**src/rtl/mem_ctrl_pkg.sv**
```systemverilog
// mem_ctrl_pkg: shared op codes, widths, FSM encoding and helper functions
// for the MEM-stage memory controller (mem_ctrl) and its lane aligner (mem_align).
package mem_ctrl_pkg;

    localparam int unsigned MemDataWidth  = 32;
    localparam int unsigned MemAddrWidth  = 32;
    localparam int unsigned ByteSlctWidth = 4;
    localparam int unsigned OpWidth       = 4;
    localparam int unsigned CntWidth      = 4;   // holds LATENCY up to 8

    localparam logic [OpWidth-1:0] OP_NOP = 4'd0;
    localparam logic [OpWidth-1:0] OP_LB  = 4'd1;
    localparam logic [OpWidth-1:0] OP_LBU = 4'd2;
    localparam logic [OpWidth-1:0] OP_LH  = 4'd3;
    localparam logic [OpWidth-1:0] OP_LHU = 4'd4;
    localparam logic [OpWidth-1:0] OP_LW  = 4'd5;
    localparam logic [OpWidth-1:0] OP_SB  = 4'd6;
    localparam logic [OpWidth-1:0] OP_SH  = 4'd7;
    localparam logic [OpWidth-1:0] OP_SW  = 4'd8;

    typedef enum logic [1:0] {
        ST_IDLE   = 2'd0,
        ST_ACCESS = 2'd1,
        ST_RESP   = 2'd2
    } state_e;

    // Request fields still needed after acceptance (load extraction)
    typedef struct packed {
        logic [OpWidth-1:0] op;
        logic [1:0]         offset;
    } mem_lat_t;

    // Undefined op codes collapse to NOP
    function automatic logic [OpWidth-1:0] norm_op(input logic [OpWidth-1:0] op);
        return (op > OP_SW) ? OP_NOP : op;
    endfunction

    function automatic logic is_load(input logic [OpWidth-1:0] op);
        return (op >= OP_LB) && (op <= OP_LW);
    endfunction

    function automatic logic is_store(input logic [OpWidth-1:0] op);
        return (op >= OP_SB) && (op <= OP_SW);
    endfunction

    function automatic logic is_misaligned(input logic [OpWidth-1:0] op,
                                           input logic [1:0]         offset);
        logic bad;
        bad = 1'b0;
        case (op)
            OP_LH, OP_LHU, OP_SH: bad = offset[0];
            OP_LW, OP_SW:         bad = (offset != 2'd0);
            default:              bad = 1'b0;
        endcase
        return bad;
    endfunction

endpackage

```
**src/rtl/mem_align.sv**
```systemverilog
// mem_align: combinational big-endian byte-lane logic.
//   op, offset : normalized op code and address[1:0]
//   wdata      : right-justified store data
//   rword      : memory read word
//   sdata      : store data with lanes replicated
//   slct       : per-lane write enable (bit3 = data[31:24]); 0 for non-stores
//   ldata      : extracted and extended load result; 0 for non-loads
module mem_align
    import mem_ctrl_pkg::*;
(
    input  logic [OpWidth-1:0]       op,
    input  logic [1:0]               offset,
    input  logic [MemDataWidth-1:0]  wdata,
    input  logic [MemDataWidth-1:0]  rword,
    output logic [MemDataWidth-1:0]  sdata,
    output logic [ByteSlctWidth-1:0] slct,
    output logic [MemDataWidth-1:0]  ldata
);

    logic [7:0]  bsel;
    logic [15:0] hsel;

    // Offset 0 addresses the most significant lane
    always_comb begin
        bsel = 8'h00;
        case (offset)
            2'd0: bsel = rword[31:24];
            2'd1: bsel = rword[23:16];
            2'd2: bsel = rword[15:8];
            2'd3: bsel = rword[7:0];
            default: bsel = 8'h00;
        endcase
        hsel = offset[1] ? rword[15:0] : rword[31:16];
    end

    always_comb begin
        sdata = '0;
        slct  = '0;
        ldata = '0;
        case (op)
            OP_SB: begin
                slct  = 4'b1000 >> offset;
                sdata = {4{wdata[7:0]}};
            end
            OP_SH: begin
                slct  = offset[1] ? 4'b0011 : 4'b1100;
                sdata = {2{wdata[15:0]}};
            end
            OP_SW: begin
                slct  = 4'b1111;
                sdata = wdata;
            end
            OP_LB:  ldata = {{24{bsel[7]}}, bsel};
            OP_LBU: ldata = {24'h000000, bsel};
            OP_LH:  ldata = {{16{hsel[15]}}, hsel};
            OP_LHU: ldata = {16'h0000, hsel};
            OP_LW:  ldata = rword;
            default: begin
                sdata = '0;
            end
        endcase
    end

endmodule

```
**src/rtl/mem_ctrl.sv**
```systemverilog
// mem_ctrl: MEM-stage memory controller, IDLE -> ACCESS (LATENCY cycles) -> RESP.
//   clk, rst        : clock, synchronous active-high reset
//   req_i, op_i     : held request and op code; addr_i, wdata_i operands
//   rdata_o, done_o : load result and one-cycle completion pulse
//   stall_o         : pipeline stall request (IDLE&req or ACCESS)
//   mem_*           : registered memory port; mem_data_i is the read word
//   adel_o, ades_o  : load/store address-error flags, valid with done_o
// Optional feature: define MEM_ADDR_EXC_EN to trap misaligned LH/LHU/LW/SH/SW.
module mem_ctrl
    import mem_ctrl_pkg::*;
#(
    parameter int unsigned LATENCY = 1
) (
    input  logic        clk,
    input  logic        rst,
    input  logic        req_i,
    input  logic [3:0]  op_i,
    input  logic [31:0] addr_i,
    input  logic [31:0] wdata_i,
    output logic [31:0] rdata_o,
    output logic        done_o,
    output logic        stall_o,
    output logic        mem_ce_o,
    output logic        mem_we_o,
    output logic [31:0] mem_addr_o,
    output logic [31:0] mem_data_o,
    output logic [3:0]  mem_byte_slct_o,
    input  logic [31:0] mem_data_i,
    output logic        adel_o,
    output logic        ades_o
);

    state_e                    state;
    logic [CntWidth-1:0]       cnt;
    mem_lat_t                  lat;
    logic [OpWidth-1:0]        op_n;
    logic                      addr_exc;
    logic [OpWidth-1:0]        align_op;
    logic [1:0]                align_off;
    logic [MemDataWidth-1:0]   sdata;
    logic [ByteSlctWidth-1:0]  slct;
    logic [MemDataWidth-1:0]   ldata;

    assign op_n = norm_op(op_i);

`ifdef MEM_ADDR_EXC_EN
    assign addr_exc = is_misaligned(op_n, addr_i[1:0]);
`else
    assign addr_exc = 1'b0;
`endif

    // Aligner sees the incoming request in IDLE (store lanes) and the latched one later (load extract)
    assign align_op  = (state == ST_IDLE) ? op_n : lat.op;
    assign align_off = (state == ST_IDLE) ? addr_i[1:0] : lat.offset;

    mem_align u_align (
        .op     (align_op),
        .offset (align_off),
        .wdata  (wdata_i),
        .rword  (mem_data_i),
        .sdata  (sdata),
        .slct   (slct),
        .ldata  (ldata)
    );

    // Combinational so the stall is raised in the same cycle the request appears
    assign stall_o = ((state == ST_IDLE) && req_i) || (state == ST_ACCESS);

    always_ff @(posedge clk) begin
        if (rst) begin
            state           <= ST_IDLE;
            cnt             <= '0;
            lat             <= '0;
            rdata_o         <= '0;
            done_o          <= 1'b0;
            mem_ce_o        <= 1'b0;
            mem_we_o        <= 1'b0;
            mem_addr_o      <= '0;
            mem_data_o      <= '0;
            mem_byte_slct_o <= '0;
            adel_o          <= 1'b0;
            ades_o          <= 1'b0;
        end else begin
            case (state)
                ST_IDLE: begin
                    done_o  <= 1'b0;
                    rdata_o <= '0;
                    adel_o  <= 1'b0;
                    ades_o  <= 1'b0;
                    if (req_i) begin
                        if (op_n == OP_NOP) begin
                            state  <= ST_RESP;
                            done_o <= 1'b1;
                        end else if (addr_exc) begin
                            state  <= ST_RESP;
                            done_o <= 1'b1;
                            adel_o <= is_load(op_n);
                            ades_o <= is_store(op_n);
                        end else begin
                            state           <= ST_ACCESS;
                            cnt             <= CntWidth'(LATENCY);
                            lat             <= '{op: op_n, offset: addr_i[1:0]};
                            mem_ce_o        <= 1'b1;
                            mem_we_o        <= is_store(op_n);
                            mem_addr_o      <= addr_i;
                            mem_data_o      <= sdata;
                            mem_byte_slct_o <= slct;
                        end
                    end
                end
                ST_ACCESS: begin
                    if (cnt == CntWidth'(1)) begin
                        state           <= ST_RESP;
                        cnt             <= '0;
                        done_o          <= 1'b1;
                        rdata_o         <= ldata;
                        mem_ce_o        <= 1'b0;
                        mem_we_o        <= 1'b0;
                        mem_addr_o      <= '0;
                        mem_data_o      <= '0;
                        mem_byte_slct_o <= '0;
                    end else begin
                        cnt <= cnt - CntWidth'(1);
                    end
                end
                ST_RESP: begin
                    state   <= ST_IDLE;
                    done_o  <= 1'b0;
                    rdata_o <= '0;
                    adel_o  <= 1'b0;
                    ades_o  <= 1'b0;
                end
                default: state <= ST_IDLE;
            endcase
        end
    end

endmodule
```
**config.mk**
```make
export PLATFORM = ihp-sg13g2
export DESIGN_NAME = mem_ctrl
export DESIGN_NICKNAME = d
export VERILOG_FILES = /design/src/rtl/mem_ctrl_pkg.sv /design/src/rtl/mem_align.sv /design/src/rtl/mem_ctrl.sv
export SDC_FILE = /design/constraint.sdc
export NUM_CORES = 1
export LEC_CHECK = 0
export ABC_CLOCK_PERIOD_IN_PS = 1900
export BUFFER_PORTS_ARGS = -buffer_cell sg13g2_buf_4
export CORE_ASPECT_RATIO = 2
export CORE_MARGIN = 20
export CORE_UTILIZATION = 30
export DETAILED_ROUTE_END_ITERATION = 8
export SLEW_MARGIN = 10
export SYNTH_ARGS = -nofsm -noshare
export SYNTH_HDL_FRONTEND = slang
export SYNTH_SLANG_ARGS = --single-unit
```
**constraint.sdc**
```tcl
create_clock -name clk -period 1.9 [get_ports clk]
set_input_delay 0 -clock clk [delete_from_list [all_inputs] [get_ports clk]]
set_output_delay 0 -clock clk [all_outputs]
set_load 0.02 [all_outputs]
```
==> impl_metrics.json <==
{
  "status": "finished, violations left",
  "violations": "fanout limit",
  "metal3WireLength_um": 13500,
  "wl_metal4_um": 1960,
  "reg2reg_depth": 8,
  "r2r_end": "rdata_o[16]$_SDFFE_PP0P_",
  "synth.cell_area_sq_um": 11300,
  "cts_tree": "built",
  "drv_fanout": 1,
  "fp.dieW_um": 177,
  "synth_area_per_cell_sq_um": 15.8,
  "antenna_found_initial": 0,
  "post_drt_wl_per_cell_um": 27.8,
  "swShare_pct": 19.2,
  "drive_above_1_share_pct": 22.7,
  "cp-start-kind": "flip-flop",
  "fillers": 2119,
  "grt_pass1_wl_um": 49900,
  "grt_pass1_vias": 6762,
  "maxSlewHeadroom_pct": 86.3,
  "vias": 6817,
  "ys_seq_elements": 115,
  "slew_violations": 0,
  "htreeDepth": 5,
  "holdWs_ns": 0.211,
  "path_clk_slew_ns": 0.02,
  "crit_type": "reg -> reg",
  "switchingPower_uw": 1510,
  "p_leak_uw": 1.29,
  "hpwl_um": 27000,
  "diodes": 0,
  "layout_common_cells": "buf_4 (207), dfrbpq_1 (115), tiehi (115)",
  "routed_via_density": 5.56,
  "ys_warn_count": 1,
  "cp.required_ns": 2.14,
  "setup_viol": 0,
  "reg2reg_from": "state[1]$_SDFFE_PP0P_",
  "nNetsFinal": 1318,
  "finalClockSkew_ns": 0.00712,
  "p_clk_share_pct": 44.7,
  "fmax_mhz": 576,
  "ant_nets": 0,
  "drt_wl_total_um": 34000,
  "cts_made_buffers": 49,
  "drc_errors": 0,
  "worstPathMaxFanout": 8,
  "cp-end-kind": "flip-flop",
  "coreArea_sq_um": 36700,
  "drt-metal2-wl_um": 18600,
  "ys_seq_area_share_pct": 49.8,
  "worstMarginPinSlew_ns": 0.342,
  "final_common_cell": "buf_4",
  "max_cap_viol_count": 0,
  "syn-instance-count": 716,
  "hold_start": "addr_i[28]",
  "cts_sinks": 115,
  "area_delta_synth_final_pct": 63.3,
  "ios": 209,
  "p_per_area_nw_per_um2": 425,
  "hold_path.class": "in -> reg",
  "netlist-cell-type-count": 36,
  "cp.arrival_ns": 1.97,
  "clk_path_buf_depth": 3,
  "die_area_sq_um": 55800,
  "hold_violations": 0,
  "ir_drop_mv": 7.32,
  "root_buffer": "buf_8",
  "fin_crit_ns": 1.74,
  "hold_depth": 4,
  "portBuffers": 206,
  "fin_total_pwr_uw": 7860,
  "min_to": "mem_addr_o[28]$_SDFFE_PP0P_",
  "final_cells": 1226,
  "seq_area_sq_um": 5630,
  "p_seq_share_pct": 43.5,
  "grt-ovfl-total": 0,
  "start_util_pct": 30.8,
  "fin_crit_sh_pct": 91.4,
  "rsz0062_at_grt": "yes",
  "routabilityCongestion": 0.553,
  "drt_iter0_drc": 456,
  "multi_input_area_sq_um": 4890,
  "groute.usage.overall_pct": 8.11,
  "grt_max_degree": 17,
  "r2r_setup_slack_ns": 0.16,
  "place_inst": 1059,
  "p_int_uw": 6350,
  "p_comb_share_pct": 11.8,
  "first_pass_iters": 5,
  "die_height_um": 315,
  "clk_latency_ns": 0.37,
  "rows": 71,
  "taps": 0
}
==> worst max-delay path, stage by stage (launching register included) <==
cell,delay [ns]
dfrbpq_1,0.23
nor2_2,0.16
buf_2,0.17
mux2_2,0.18
nand3_1,0.20
nor4_2,0.31
buf_2,0.22
nor3_1,0.07
o21ai_1,0.08
==> cell type report <==
cell class	count	area share [%]
tie	117	4.59
timing repair buffer	400	29.1
clock inverter	13	0.383
sequential	115	30.5
multi-input combinational	501	26.4
inverter	31	0.912
clock buffer	49	8.13
==> cell families after synthesis <==
logic type	synth area share, %
AOI/OAI and AO/OA	15.8
DFF	49.8
other	0.128
and+or+nand+nor	23.3
buffers and inverters	6.99
xor gates and xnor gates	0.641
muxes	3.40
==> power by group through the flow <==
stage          Clock [uW]  Sequential, uW  Combinational, uW
6_report             3510            3410                929
5_1_grt              3690            3420               1010
4_1_cts              3560            3410                922
3_5_place_dp            0            3440                782
3_3_place_gp            0            3440                777
2_1_floorplan           0            3460                422
==> flip-flops by register name (all words and copies together), names as in the netlist, 2 cells and up <==
signal	count
rdata_o	32
mem_addr_o	32
lat	6
cnt	4
mem_data_o	32
mem_byte_slct_o	4
state	2
==> Yosys cell counts <==
cell type	count	area [sq um]
buf_2	15	136
nor2_1	60	435
mux4_1	1	38.1
nand2_2	1	10.9
nand3_1	47	426
buf_8	4	94.3
tiehi	1	7.26
dfrbpq_1	115	5630
nand2b_1	4	36.3
and3_1	9	114
a21oi_1	44	399
a21oi_2	1	14.5
a22oi_1	43	466
buf_1	42	305
buf_4	6	87.1
nor2_2	3	32.7
nand4_1	12	131
a221oi_1	24	348
nand3b_1	7	88.9
nor4_1	1	10.9
tielo	1	7.26
nor3_1	42	381
xor2_1	1	14.5
xnor2_1	4	58.1
nor3_2	3	49.0
and2_1	13	118
mux2_1	18	327
inv_1	31	169
and4_1	1	14.5
a21o_1	8	102
o21ai_1	50	454
nor4_2	2	43.5
nand2_1	91	660
mux2_2	1	20.0
nor2b_1	8	72.6
or2_1	2	18.1
==> what timing repair did <==
action / CTS / global route
resized for setup: 0 / 0
setup buffers: 0 / 1
hold buffers: 104 / 0
hold endpoints to repair: 101 / 0
endpoints found under the setup margin: 0 / 6
==> stage by stage <==
step | instance area [sq um] | setup TNS, ns | utilization, % | worst slack (ns)
after detailed placement | 15200 | 0 | 41.4 | 0.192
after global placement | 15200 | 0 | 41.4 | 0.236
after floorplan | 12200 | 0 | - | 0.472
final | 18500 | 0 | 50.4 | 0.163
after global routing | 18500 | -0.000437 | 50.4 | -0.000437
after CTS | 18500 | 0 | 50.4 | 0.145
==> worst max path at each step <==
stage,slack (ns),start,cells after the start,endpoint
final,0.16,state[1]$_SDFFE_PP0P_,8,rdata_o[16]$_SDFFE_PP0P_
after global routing,-0.0004,state[1]$_SDFFE_PP0P_,8,rdata_o[16]$_SDFFE_PP0P_
after CTS,0.15,state[1]$_SDFFE_PP0P_,8,rdata_o[16]$_SDFFE_PP0P_
after detailed placement,0.19,state[0]$_SDFFE_PP0P_,8,rdata_o[16]$_SDFFE_PP0P_
after global placement,0.24,state[0]$_SDFFE_PP0P_,9,mem_data_o[24]$_SDFFE_PP0P_
after floorplan,0.47,state[0]$_SDFFE_PP0P_,10,rdata_o[24]$_SDFFE_PP0P_
==> per-layer routing <==
layer / track usage, % / vias up / part of all wire (%)
Metal5: 0 / - / 0
Metal4: 0.476 / 0 / 5.7
Metal3: 10.9 / 251 / 40
Metal2: 22.4 / 3058 / 55
Metal1: - / 3508 / -
Power figures use the tool's default switching activity.
